--- config.mk ---
export PLATFORM = asap7
export DESIGN_NAME = vending_ctrl
export DESIGN_NICKNAME = d
export VERILOG_FILES = /design/src/rtl/vending_pkg.sv /design/src/rtl/vending_coin_decode.sv /design/src/rtl/vending_ctrl.sv
export SDC_FILE = /design/constraint.sdc
export NUM_CORES = 1
export LEC_CHECK = 0
export BUFFER_PORTS_ARGS = -buffer_cell BUFx2_ASAP7_75t_R
export CAP_MARGIN = 10
export CORE_UTILIZATION = 52
export CORNER = TC
export CTS_CLUSTER_DIAMETER = 30
export DETAILED_ROUTE_END_ITERATION = 8
export PLACE_DENSITY = 0.84
export SLEW_MARGIN = 20
export SYNTH_ARGS = -nofsm -noshare
export SYNTH_HDL_FRONTEND = slang
export SYNTH_SLANG_ARGS = --single-unit
--- constraint.sdc ---
# times in ps, capacitances in fF
create_clock -name clk -period 320 [get_ports clk]
set_input_delay 64 -clock clk [delete_from_list [all_inputs] [get_ports clk]]
set_output_delay 64 -clock clk [all_outputs]
set_load 1 [all_outputs]
--- src/rtl/vending_pkg.sv ---
// Shared types and constants for the coffee vending controller.
package vending_pkg;

    typedef enum logic [1:0] {
        S_IDLE     = 2'd0,
        S_COLLECT  = 2'd1,
        S_DISPENSE = 2'd2,
        S_CHANGE   = 2'd3
    } state_t;

    localparam logic [1:0] COIN_50  = 2'b00;
    localparam logic [1:0] COIN_100 = 2'b01;
    localparam logic [1:0] COIN_500 = 2'b10;
    localparam logic [1:0] COIN_BAD = 2'b11;

    // Coin values in 50-won units.
    localparam int UNIT_50  = 1;
    localparam int UNIT_100 = 2;
    localparam int UNIT_500 = 10;

endpackage

--- src/rtl/vending_coin_decode.sv ---
// Combinational coin decoder: coin code to unit value plus a validity flag.
module vending_coin_decode
    import vending_pkg::*;
#(
    parameter int W = 8
) (
    input  logic [1:0]   coin_code_i,
    output logic [W-1:0] value_o,
    output logic         is_valid_o
);

    always_comb begin
        value_o    = '0;
        is_valid_o = 1'b1;
        case (coin_code_i)
            COIN_50:  value_o = W'(UNIT_50);
            COIN_100: value_o = W'(UNIT_100);
            COIN_500: value_o = W'(UNIT_500);
            default:  is_valid_o = 1'b0;
        endcase
    end

endmodule

--- src/rtl/vending_ctrl.sv ---
// Vending controller: accumulates coin credit, dispenses one product per
// visit to DISPENSE and hands any remainder or refund to the change dispenser.
//
// state      | meaning
// S_IDLE     | no credit held
// S_COLLECT  | 0 < credit < PRICE, waiting for more coins or cancel
// S_DISPENSE | coffee_out pulse cycle, remainder computed on exit
// S_CHANGE   | change_amount offered, waiting for change_ack
module vending_ctrl
    import vending_pkg::*;
#(
    parameter int PRICE      = 4,
    parameter int MAX_CREDIT = 40,
    parameter int CREDIT_W   = 8
) (
    input  logic                clk,
    input  logic                reset,
    input  logic                coin_valid,
    input  logic [1:0]          coin_code,
    input  logic                cancel,
    input  logic                change_ack,
    output logic                coffee_out,
    output logic                coin_reject,
    output logic                change_valid,
    output logic [CREDIT_W-1:0] change_amount,
    output logic [CREDIT_W-1:0] credit,
    output logic                busy
);

    localparam logic [CREDIT_W:0]   PRICE_X = (CREDIT_W+1)'(PRICE);
    localparam logic [CREDIT_W:0]   MAX_X   = (CREDIT_W+1)'(MAX_CREDIT);
    localparam logic [CREDIT_W-1:0] PRICE_C = CREDIT_W'(PRICE);

    state_t              state_q;
    logic [CREDIT_W-1:0] credit_q;
    logic [CREDIT_W-1:0] change_amt_q;
    logic                coffee_q;
    logic                reject_q;
    logic                change_valid_q;
    logic                busy_q;

    logic [CREDIT_W-1:0] coin_value;
    logic                coin_ok;
    logic [CREDIT_W:0]   credit_sum_d;
    logic [CREDIT_W-1:0] remainder_d;
    logic                accept_d;

    vending_coin_decode #(.W(CREDIT_W)) u_decode (
        .coin_code_i (coin_code),
        .value_o     (coin_value),
        .is_valid_o  (coin_ok)
    );

    // One extra bit keeps the overflow compare free of wrap-around.
    assign credit_sum_d = {1'b0, credit_q} + {1'b0, coin_value};
    assign remainder_d  = credit_q - PRICE_C;
    assign accept_d     = coin_valid && coin_ok && !cancel && (credit_sum_d <= MAX_X);

    always_ff @(posedge clk or posedge reset) begin
        if (reset) begin
            state_q        <= S_IDLE;
            credit_q       <= '0;
            change_amt_q   <= '0;
            coffee_q       <= 1'b0;
            reject_q       <= 1'b0;
            change_valid_q <= 1'b0;
            busy_q         <= 1'b0;
        end else begin
            coffee_q <= 1'b0;
            reject_q <= 1'b0;
            case (state_q)
                S_IDLE, S_COLLECT: begin
                    if (cancel) begin
                        reject_q <= coin_valid;
                        if (state_q == S_COLLECT) begin
                            state_q        <= S_CHANGE;
                            change_valid_q <= 1'b1;
                            change_amt_q   <= credit_q;
                            busy_q         <= 1'b1;
                        end
                    end else if (accept_d) begin
                        credit_q <= credit_sum_d[CREDIT_W-1:0];
                        if (credit_sum_d >= PRICE_X) begin
                            state_q  <= S_DISPENSE;
                            coffee_q <= 1'b1;
                            busy_q   <= 1'b1;
                        end else begin
                            state_q <= S_COLLECT;
                        end
                    end else begin
                        reject_q <= coin_valid;
                    end
                end
                S_DISPENSE: begin
                    reject_q <= coin_valid;
                    credit_q <= remainder_d;
                    if (remainder_d != '0) begin
                        state_q        <= S_CHANGE;
                        change_valid_q <= 1'b1;
                        change_amt_q   <= remainder_d;
                    end else begin
                        state_q <= S_IDLE;
                        busy_q  <= 1'b0;
                    end
                end
                S_CHANGE: begin
                    reject_q <= coin_valid;
                    if (change_ack) begin
                        state_q        <= S_IDLE;
                        change_valid_q <= 1'b0;
                        change_amt_q   <= '0;
                        credit_q       <= '0;
                        busy_q         <= 1'b0;
                    end
                end
                default: state_q <= S_IDLE;
            endcase
        end
    end

    assign coffee_out    = coffee_q;
    assign coin_reject   = reject_q;
    assign change_valid  = change_valid_q;
    assign change_amount = change_amt_q;
    assign credit        = credit_q;
    assign busy          = busy_q;

endmodule

== After elaboration in Yosys (flattened, before gate mapping) ==
Cells that the tools add are included.

* Add/subtract/negate cells: 2
* Magnitude comparators: 2
* Equal/unequal tests: 15
* Mux-type cells: 34
* Reduce and logical (&&, ||, !) cells: 14

{| class="wikitable"
|+ Operators by type and width
! cell !! count
|-
| $mux W8 || 6
|-
| $pmux W8 S3 || 2
|-
| $mux W1 || 15
|-
| $ne A2 B2 Y1 const B || 7
|-
| $mux W2 || 6
|-
| $pmux W4 S3 || 1
|-
| $add A8 B8 Y9 || 1
|-
| $ge A9 B3 Y1 const B || 1
|-
| $le A9 B6 Y1 const B || 1
|-
| $ne A3 B3 Y1 const B || 3
|-
| $reduce_bool A8 Y1 || 1
|-
| $sub A8 B3 Y8 const B || 1
|-
| $eq A2 B2 Y1 const B || 3
|-
| $pmux W1 S3 || 2
|-
| $pmux W2 S3 || 1
|-
| $reduce_and A3 Y1 || 2
|-
| $reduce_and A5 Y1 || 1
|-
| $eq A2 B1 Y1 const B || 2
|-
| $logic_not A2 Y1 || 2
|-
| $reduce_and A4 Y1 || 1
|-
| $reduce_or A2 Y1 || 2
|-
| $logic_and A1 B1 Y1 || 3
|-
| $reduce_or A3 Y1 || 1
|-
| $pmux W1 S2 || 1
|-
| $logic_not A1 Y1 || 1
|}

* Register bits: 22
* Output and inout bits: 20

== Logic depth before layout (Yosys ltp) ==
Gate-level depths: netlist (run 1).

* Word-level depth: 9
* Gate-level depth with buffers: 9
* Mapped depth without buffers: 8

== By module ==
From an unflattened synthesis (run 1), not the netlist that was laid out.

* Cell total of the unflattened synthesis: 219
* Area total of the unflattened synthesis: 27.279 sq um

{| class="wikitable"
|+ Modules (own cells, without submodules)
! module !! times used !! cells each !! area an instance (sq um) !! seq. area each (sq um)
|-
| vending_ctrl || 1 || 208 || 26.390 || 8.340
|-
| vending_coin_decode || 1 || 11 || 0.889 || 0.000
|}

== Least setup slack after synthesis (run 1) ==
OpenSTA, ideal clock, no wires.

* Path type: flip-flop to flip-flop
* From: reg credit_q[2] (netlist: credit[2])
* To: reg credit_q[5] (netlist: credit[5])
* Library setup time: 27.7 ps
* Data arrival time: 326.2 ps
* Data required time: 292.3 ps
* Slack: -34.0 ps
* Cell stages (with the launch flop): 9
* Clock period less this slack: 354.0 ps
* Cell sequence: DFFASRHQNx1 -> BUFx4f -> OA211x2 -> AO21x1 -> XNOR2x2 -> AO221x2 -> AO21x2 -> OA211x2 -> OAI22x1

* Longest elaborated chain between the ends: 5
* Elaborated cells on any way between the ends: 9
* Classes of those cells: 2 x add/sub; 1 x order compare; 1 x eq/ne; 3 x mux; 2 x reduce/logical

{| class="wikitable"
|+ Ends and longest elaborated chain
! item !! RTL line !! RTL
|-
| start, declared || vending_ctrl.sv:35 || <nowiki>logic [CREDIT_W-1:0] credit_q;</nowiki>
|-
| start signal, assigned || vending_ctrl.sv:82 || <nowiki>credit_q <= credit_sum_d[CREDIT_W-1:0];</nowiki>
|-
| start signal, assigned || vending_ctrl.sv:96 || <nowiki>credit_q <= remainder_d;</nowiki>
|-
| $add A8 B8 Y9 || vending_ctrl.sv:55 || <nowiki>assign credit_sum_d = {1'b0, credit_q} + {1'b0, coin_value};</nowiki>
|-
| $le A9 B6 Y1 || vending_ctrl.sv:57 || <nowiki>assign accept_d = coin_valid && coin_ok && !cancel && (credit_sum_d <= MAX_X);</nowiki>
|-
| $logic_and A1 B1 Y1 || vending_ctrl.sv:57 ||
|-
| $ne A2 B2 Y1 (no source line) || n/a ||
|-
| $reduce_and A3 Y1 (no source line) || n/a ||
|}

Several ways; a longest one is shown, not always the timed one. The select of a mux whose other input is x is not followed.
A chain may end at the register's enable or synchronous reset.

== Worst setup path after layout (run 1) ==
* From: reg credit_q[2] (netlist: credit[2])
* To: reg credit_q[6] (netlist: credit[6])

Same word-level chain as after synthesis.

==> results of run 1 <==
## flip-flops by register name (all words and copies together) (netlist names)
signal         cells
busy               1
change_amount      8
change_valid       1
coffee_out         1
coin_reject        1
credit             8
state_q            2
## cell families after synthesis
family | count (synthesis) | synth area share, %
AO/OA/AOI/OAI | 68 | 29.21
AND/OR/NAND/NOR | 51 | 18.43
buffers and inverters | 45 | 10.27
flip-flops | 22 | 32.44
XOR/XNOR | 15 | 9.472
other | 1 | 0.1702
## worst max path at each step
stage                            end  slack [ps]  depth (start not counted)
6_report       credit[6]$_DFFE_PP0P_         -33                         10
5_1_grt        credit[6]$_DFFE_PP0P_         -37                         10
4_1_cts        credit[5]$_DFFE_PP0P_         -34                          9
3_5_place_dp   credit[5]$_DFFE_PP0P_         -40                          9
3_3_place_gp   credit[5]$_DFFE_PP0P_         -32                          9
2_1_floorplan  credit[5]$_DFFE_PP0P_         -31                          8
## area by class of cell
cell class | instances | share of cell area, %
multi-input cells | 134 | 43.41
flip-flops and latches | 22 | 23.85
repair buffers | 83 | 20.85
well taps | 50 | 4.170
inverters | 31 | 4.128
tie cells | 22 | 2.752
clock buffers | 3 | 0.6255
clock inverters | 1 | 0.2085
## per-layer routing
metal  vias to the layer above  track usage, %
M3                         175           19.90
M6                           0               0
M4                          18           2.448
M1                         854               -
M5                           0           2.563
M7                           -               0
M2                        1193           19.94
## repair_timing
action                     4_1_cts  5_1_grt
setup endpoints to repair       20       17
setup buffers                    4        9
pin swaps                       20       17
resized for setup                6       10
## power groups by stage
stage / clock, mW / combinational [mW] / sequential (mW)
2_1_floorplan: 0 / 0.376 / 0.157
3_3_place_gp: 0 / 0.495 / 0.167
3_5_place_dp: 0 / 0.500 / 0.168
4_1_cts: 0.0390 / 0.518 / 0.165
5_1_grt: 0.0404 / 0.583 / 0.167
6_report: 0.0381 / 0.563 / 0.165
## metrics by stage
stage	hold slack (ps)	instances	TNS, ps	instance area (um^2)
2_1_floorplan	55.21	223	-121.4	26.67
3_5_place_dp	57.45	330	-334.5	32.86
5_1_grt	17.78	346	-436.9	34.96
3_3_place_gp	56.33	330	-260.6	32.86
4_1_cts	17.86	337	-233.9	33.71
6_report	17.77	346	-340.4	34.96
## cell usage after synthesis (all sizes together)
| master | instances |
|---|---|
| AND2 | 5 |
| AND3 | 9 |
| AND4 | 6 |
| AND5 | 1 |
| AO21 | 27 |
| AO221 | 3 |
| AO31 | 1 |
| AO32 | 2 |
| AOI21 | 11 |
| AOI22 | 1 |
| BUF | 14 |
| DFFASRHQN | 22 |
| INV | 31 |
| NAND2 | 13 |
| NOR2 | 5 |
| OA21 | 8 |
| OA211 | 5 |
| OA31 | 1 |
| OAI21 | 5 |
| OAI22 | 4 |
| OR2 | 1 |
| OR3 | 5 |
| OR4 | 4 |
| OR5 | 2 |
| TIEHI | 1 |
| XNOR2 | 13 |
| XOR2 | 2 |
## worst register-to-register path, stage by stage, from the launching register on
cell and delay, ps:
DFFASRHQNx1 80, BUFx3 32, XOR2x2 27, OR4x1 36, AO21x1 23, AOI21x1 12
AO221x2 36, AO21x2 30, BUFx6f 20, AO21x1 19, OA21x2 22
==> results.tsv, run 1 <==
metric	value	unit
gr-total-overflow	0	
avgSynthCellArea	0.1273	um^2
switchingPower	322.0	uW
yosys_warnings	1	
hpwl	460.2	um
antennaDiodeCount	0	
cts_buffer_depth	2	
clk_pin_slew	42	ps
drive_above_1_share	46.62	%
min_period_over_period	110.3	%
dieArea	81.54	um^2
p_leak	28.44	nW
wl	598	um
worstHoldPathCells	2	
r2r-end	credit[6]$_DFFE_PP0P_	
clock_power_share	5.0	%
rr_worst_depth	10	
outcome	complete, but fails checks	
hold_violations	0	
yosysUniqueCellTypes	36	
drc_errors	0	
num-fill-cells	231	
wl_per_cell	1.728	um
endpoint_kind	flip-flop	
p_comb_share	73.5	%
utilization	74.36	%
ctsHoldBuffers	0	
hold_start	change_ack	
timing.fmax	2.833	GHz
hold_class	input port to flip-flop	
critPathMaxStageDelay	80	ps
worstSetupStartpoint	credit[2]$_DFFE_PP0P_	
vias_per_cell	6.474	
cpMostUsedCell	AO21x1	
regArea	8.340	um^2
port_buffers	26	
core-area	47.02	um^2
final_cell_mix	BUFx3, BUFx2, INVx1	
dr_wl_m4	68	um
worstSetupPathType	flip-flop to flip-flop	
dr.pass1.iters	4	
r2r-start	credit[2]$_DFFE_PP0P_	
relSlewSlack	42.39	%
setup_viol	18	
grt_pass1_vias	2111	
antenna_left	0	
whs_endpoint	credit[0]$_DFFE_PP0P_	
nets	304	
crit_fanout	5	
io_pins	27	
critical-path-top-delay-family	compound AO/OA/AOI/OAI gates	
rsz0062_at_grt	yes	
route.vias.total	2240	
maxCapViolCount	0	
syn_inst	202	
synth_area	25.71	um^2
fp.dieW	9.030	um
drt-m2-wl	201	um
vdd_drop_max	5.107	mV
drtIter0Drc	32	
ys_seq_elements	22	
area_growth	36.02	%
clockRootBuffer	BUFx2	
worst_slew_pin_slew	184.4	ps
worst_setup_path_start_kind	flip-flop	
violations	negative setup slack	
m3_length	314	um
cts_tree	done	
drv_slew	0	
numCtsBuffers	3	
gp_congestion	0.4996	
yosysSeqAreaShare	32.44	%
report.power.total	766.1	uW
p_int	444.1	uW
min_period	352.9	ps
track_usage	9.280	%
layout_setup_ws	-32.94	ps
die_y	9.030	um
post-place-ws	-40.23	ps
grt_max_degree	23	
power.share.sequential	21.5	%
cp_data_arrival_time	388	ps
synth.area.top_cells	DFFASRHQNx1, AO21x1, XNOR2x2, AOI21x1, INVx1	
required	355	ps
rows	25	
multi_input_area	15.18	um^2
pwr_density_cell	21910	nW/um^2
yosysTopAreaCellShare	32.44	%
synth_top_area_cell	DFFASRHQNx1	
highest_layer	M5	
clock_latency	50	ps
path_cells	BUFx3 -> XOR2x2 -> OR4x1 -> AO21x1 -> AOI21x1 -> AO221x2 -> AO21x2 -> BUFx6f -> AO21x1 -> OA21x2	
finClkSkew	5.126	ps
cts_sinks	22	
initial_utilization	54.67	%
switching_share	42.03	%
final_common_cell	BUFx3	
r2r_setup_slack	-33	ps
cp_slowest_cell	DFFASRHQNx1	
h-tree-depth	1	
crit_buf_inv	2	
grt_pass1_wl	938	um
No activity file was read; power rests on OpenSTA's default activity.
==> run 2: changes to the inputs <==
PLACE_DENSITY = 0.77   (was 0.84)
==> run 2 against run 1 <==
Effect of this change: sequential power up 2%; via count down 5.0%; clock skew up 0.12 ps; global-route usage down 0.82 points; routed wire length down 11%; the flow still finishes with violations (negative setup slack); critical endpoint is now credit[5]$_DFFE_PP0P_; core utilization down 3.9 points; hold slack better by 1.3 ps.
==> results.tsv, run 2 (synthesis gave the netlist of run 1 again) <==
metric	value	unit
gr-total-overflow	0	
rr_worst_depth	8	
final_common_cell	BUFx3	
drv_slew	0	
dieArea	81.54	um^2
timing.fmax	2.765	GHz
grt_pass1_vias	1986	
dr.pass1.iters	3	
min_period_over_period	113.0	%
cts_buffer_depth	2	
worst_setup_path_start_kind	flip-flop	
nets	291	
area_growth	28.87	%
cp_slowest_cell	DFFASRHQNx1	
hold_start	change_ack	
finClkSkew	5.242	ps
io_pins	27	
clockRootBuffer	BUFx2	
die_y	9.030	um
numCtsBuffers	3	
num-fill-cells	272	
wl	533	um
layout_setup_ws	-41.64	ps
drc_errors	0	
initial_utilization	54.67	%
antenna_left	0	
grt_max_degree	23	
r2r-start	credit[2]$_DFFE_PP0P_	
multi_input_area	14.77	um^2
cts_sinks	22	
grt_util_m4	2.083	%
wl_per_cell	1.601	um
grt_busiest_layer	M2	
r2r-end	credit[5]$_DFFE_PP0P_	
p_leak	25.74	nW
antennaDiodeCount	0	
endpoint_kind	flip-flop	
gp_congestion	0.4927	
drtIter0Drc	26	
port_buffers	26	
crit_buf_inv	1	
m3_usage	18.26	%
rsz0062_at_grt	yes	
min_period	361.6	ps
cts_tree	done	
post-place-ws	-39.52	ps
core-area	47.02	um^2
critical-path-top-delay-family	compound AO/OA/AOI/OAI gates	
vias_per_cell	6.393	
cp_data_arrival_time	391	ps
required	349	ps
track_usage	8.457	%
relSlewSlack	42.80	%
route.vias.total	2129	
placed_cells	325	
hpwl	444.7	um
hold_violations	0	
final_cells	333	
post_dp_cell_area	32.37	um^2
drive_above_1_share	42.05	%
clk_pin_slew	40	ps
path_cells	BUFx3 -> OR5x1 -> AND3x2 -> XNOR2x1 -> AO221x2 -> AO21x2 -> OA211x2 -> OAI22x1	
hold_class	input port to flip-flop	
finalInstanceArea	33.13	um^2
worst_slew_pin_slew	183.0	ps
outcome	complete, but fails checks	
setup_viol	12	
critPathMaxStageDelay	79	ps
final_cell_mix	BUFx3, BUFx2, INVx1	
r2r_setup_slack	-42	ps
pwr_density_cell	21410	nW/um^2
m2_usage	18.28	%
vdd_drop_max	4.259	mV
crit_fanout	6	
fp.dieW	9.030	um
clock_latency	49	ps
worstSetupPathType	flip-flop to flip-flop	
grt_pass1_wl	872	um
report.power.total	709.1	uW
worstHoldPathCells	2	
rows	25	
regArea	8.340	um^2
violations	negative setup slack	
whs_endpoint	credit[0]$_DFFE_PP0P_	
h-tree-depth	1	
maxCapViolCount	0	
-- run 2: changes by cell type in the layout (fill, tap and decap cells not counted), sizes merged --
cell  before  now
BUF       86   73
-- run 2: power breakdown --
part	switching (mW)	leakage [nW]	internal [mW]
logic	0.236	21.8	0.267
clock network	0.0254	0.281	0.0111
registers	0.0386	3.71	0.130
total	0.300	25.7	0.409
-- run 2: what timing repair did --
| action | 4_1_cts | 5_1_grt |
|---|---|---|
| setup buffers | 2 | 3 |
| gates resized for setup | 2 | 2 |
| pin swaps | 10 | 2 |
| hold buffers | 0 | 0 |
| setup endpoints to repair | 18 | 18 |
-- run 2: area by class of cell --
class | instances | share of cell area [%]
clock buffers | 3 | 0.6602
tie cells | 22 | 2.905
well taps | 50 | 4.401
clock inverters | 1 | 0.2201
flip-flops and latches | 22 | 25.18
multi-input cells | 134 | 44.59
inverters | 31 | 4.269
repair buffers | 70 | 17.78
-- run 2: metrics by stage --
step / util, % / setup TNS, ps / hold WS (ps)
floorplan: - / -121.4 / 55.21
detailed placement: 68.84 / -279.4 / 57.27
finish: 70.45 / -283.8 / 19.07
CTS: 69.98 / -244.7 / 18.82
global route: 70.45 / -377.7 / 17.16
global placement: 68.84 / -239.3 / 56.19
-- run 2: how the worst max path moves through the flow --
stage                          start                    end  slack (ps)  depth (start not counted)
5_1_grt        credit[2]$_DFFE_PP0P_  credit[5]$_DFFE_PP0P_         -49                          8
4_1_cts        credit[2]$_DFFE_PP0P_  credit[5]$_DFFE_PP0P_         -41                          8
3_5_place_dp            coin_code[0]  credit[5]$_DFFE_PP0P_         -40                          9
2_1_floorplan  credit[2]$_DFFE_PP0P_  credit[5]$_DFFE_PP0P_         -31                          8
6_report       credit[2]$_DFFE_PP0P_  credit[5]$_DFFE_PP0P_         -42                          8
3_3_place_gp            coin_code[0]  credit[5]$_DFFE_PP0P_         -36                          9
-- run 2: metal layers --
| metal | routed length [um] | up-vias |
|---|---|---|
| M1 | - | 830 |
| M2 | 193 | 1156 |
| M3 | 278 | 125 |
| M4 | 47 | 18 |
| M5 | 14 | 0 |
| M6 | 0 | 0 |
| M7 | 0 | - |
==> run 3: changes to the inputs <==
CORE_UTILIZATION = 58   (was 52)
GPL_TIMING_DRIVEN = 0   (was not set)
PLACE_DENSITY = 0.82   (was 0.77)
REMOVE_ABC_BUFFERS = 1   (was not set)
clock period = 412 ps   (was 320 ps; I/O delays follow)
==> run 3 against run 2 <==
Effect of this change: the run now ends clean; register-to-register slack improved by 50 ps; combinational power decreased by 37%; non-clock buffer count fell by 39.
==> results.tsv, run 3 (synthesis gave the netlist of run 1 again) <==
metric	value	unit
numCtsBuffers	3	
wl	481	um
route.vias.total	1957	
dieArea	74.94	um^2
core-area	42.69	um^2
h-tree-depth	1	
whs_endpoint	credit[0]$_DFFE_PP0P_	
track_usage	7.983	%
switching_share	44.65	%
worstHoldPathCells	2	
finalInstanceArea	29.47	um^2
crit_fanout	11	
drv_slew	0	
worstSetupPathType	flip-flop to flip-flop	
finClkSkew	5.495	ps
rows	24	
io_pins	27	
vias_per_cell	6.702	
cts_resized	0	
clk_pin_slew	40	ps
setup_viol	0	
dr.pass1.iters	3	
r2r_setup_slack	8	ps
drtIter0Drc	79	
grt_pass1_wl	787	um
r2r-start	credit[1]$_DFFE_PP0P_	
post_dp_cell_area	28.68	um^2
grt_pass1_vias	1798	
gr-total-overflow	0	
grt_max_degree	23	
min_period_over_period	97.95	%
maxCapViolCount	0	
final_common_cell	BUFx2	
die_y	8.657	um
clock_power_share	5.8	%
wl_per_cell	1.647	um
cts_tree	done	
endpoint_kind	flip-flop	
drive_above_1_share	31.56	%
timing.fmax	2.478	GHz
report.power.total	489.4	uW
vdd_drop_max	3.513	mV
switchingPower	218.5	uW
worst_slew_pin_slew	189.6	ps
p_comb_share	65.1	%
required	440	ps
rr_worst_depth	8	
antennaDiodeCount	0	
fp.dieW	8.657	um
p_int	270.9	uW
outcome	completed	
clock_latency	49	ps
hold_violations	0	
final_cell_mix	BUFx2, INVx1, AO21x1	
ctsHoldBuffers	0	
port_buffers	26	
relSlewSlack	40.76	%
initial_utilization	60.21	%
min_period	403.6	ps
drc_errors	0	
worst_setup_path_start_kind	flip-flop	
area_growth	14.63	%
p_leak	19.78	nW
nets	252	
hold_class	input port to flip-flop	
cp_data_arrival_time	431	ps
pwr_density_cell	16610	nW/um^2
cts_sinks	22	
clockRootBuffer	BUFx2	
antenna_left	0	
power.share.sequential	29.1	%
r2r-end	credit[5]$_DFFE_PP0P_	
cts_buffer_depth	2	
hpwl	363.3	um
hold_start	change_ack	
gp_congestion	0.4922	
rsz0062_at_grt	no	
-- run 3: cell types whose count changed in the layout (fill, tap and decap cells not counted), sizes merged --
cell  previous run  this run
BUF             73        34
-- run 3: repair_timing --
item,in CTS,in global routing
setup endpoints to repair,2,2
cloned,0,0
setup buffers,1,4
-- run 3: final cells by class --
| cell class | count | area, um^2 |
|---|---|---|
| Tap cell | 48 | 1.400 |
| Timing Repair Buffer | 31 | 2.391 |
| Fill cell | 233 | 13.22 |
| Tie cell | 22 | 0.9623 |
| Clock buffer | 3 | 0.2187 |
| Multi-Input combinational cell | 134 | 14.68 |
| Clock inverter | 1 | 0.07290 |
| Inverter | 31 | 1.400 |
| Sequential cell | 22 | 8.340 |
-- run 3: metrics by stage --
| stage | instances | hold slack [ps] | setup WS [ps] | setup TNS (ps) | utilization, % |
|---|---|---|---|---|---|
| finish | 292 | 38.13 | 8.432 | 0 | 69.02 |
| floorplan | 209 | 55.21 | 32.41 | 0 | - |
| global placement | 283 | 57.08 | -3.319 | -8.146 | 67.18 |
| detailed placement | 283 | 57.32 | -1.409 | -3.335 | 67.18 |
| global route | 292 | 34.56 | 1.680 | 0 | 69.02 |
| CTS | 288 | 37.26 | 0.8120 | 0 | 68.07 |
-- run 3: power by group through the flow --
stage	registers [mW]	logic, mW	clock network, mW
floorplan	0.149	0.243	0
global placement	0.157	0.291	0
detailed placement	0.158	0.293	0
CTS	0.148	0.302	0.0287
global route	0.145	0.333	0.0306
finish	0.142	0.319	0.0282
-- run 3: worst max-delay path, stage by stage, from the launching register on --
cell and delay (ps):
DFFASRHQNx1 106, OR3x1 50, AO21x1 29, AND3x2 28, XNOR2x1 22, AO221x2 47, AO21x2 37, OA211x2 43
OAI22x1 16
-- run 3: routing by layer --
metal | vias to the layer above | track usage [%] | wire length [um] | part of all wire (%)
M7 | - | 0 | 0 | 0
M6 | 0 | 0 | 0 | 0
M5 | 0 | 2.395 | 13 | 2.7
M4 | 13 | 1.524 | 52 | 11
M3 | 135 | 16.95 | 243 | 51
M2 | 1059 | 17.71 | 172 | 36
M1 | 750 | - | - | -
-- run 3: worst max-delay path by stage --
stage,from,end,slack (ps),cells after the start
2_1_floorplan,credit[2]$_DFFE_PP0P_,credit[5]$_DFFE_PP0P_,32,8
3_3_place_gp,state_q[1]$_DFFE_PP0P_,change_amount[4]$_DFFE_PP0P_,-3,6
3_5_place_dp,state_q[1]$_DFFE_PP0P_,change_amount[4]$_DFFE_PP0P_,-1,6
4_1_cts,credit[2]$_DFFE_PP0P_,credit[5]$_DFFE_PP0P_,0.8,8
5_1_grt,credit[1]$_DFFE_PP0P_,credit[5]$_DFFE_PP0P_,2,8
6_report,credit[1]$_DFFE_PP0P_,credit[5]$_DFFE_PP0P_,8,8
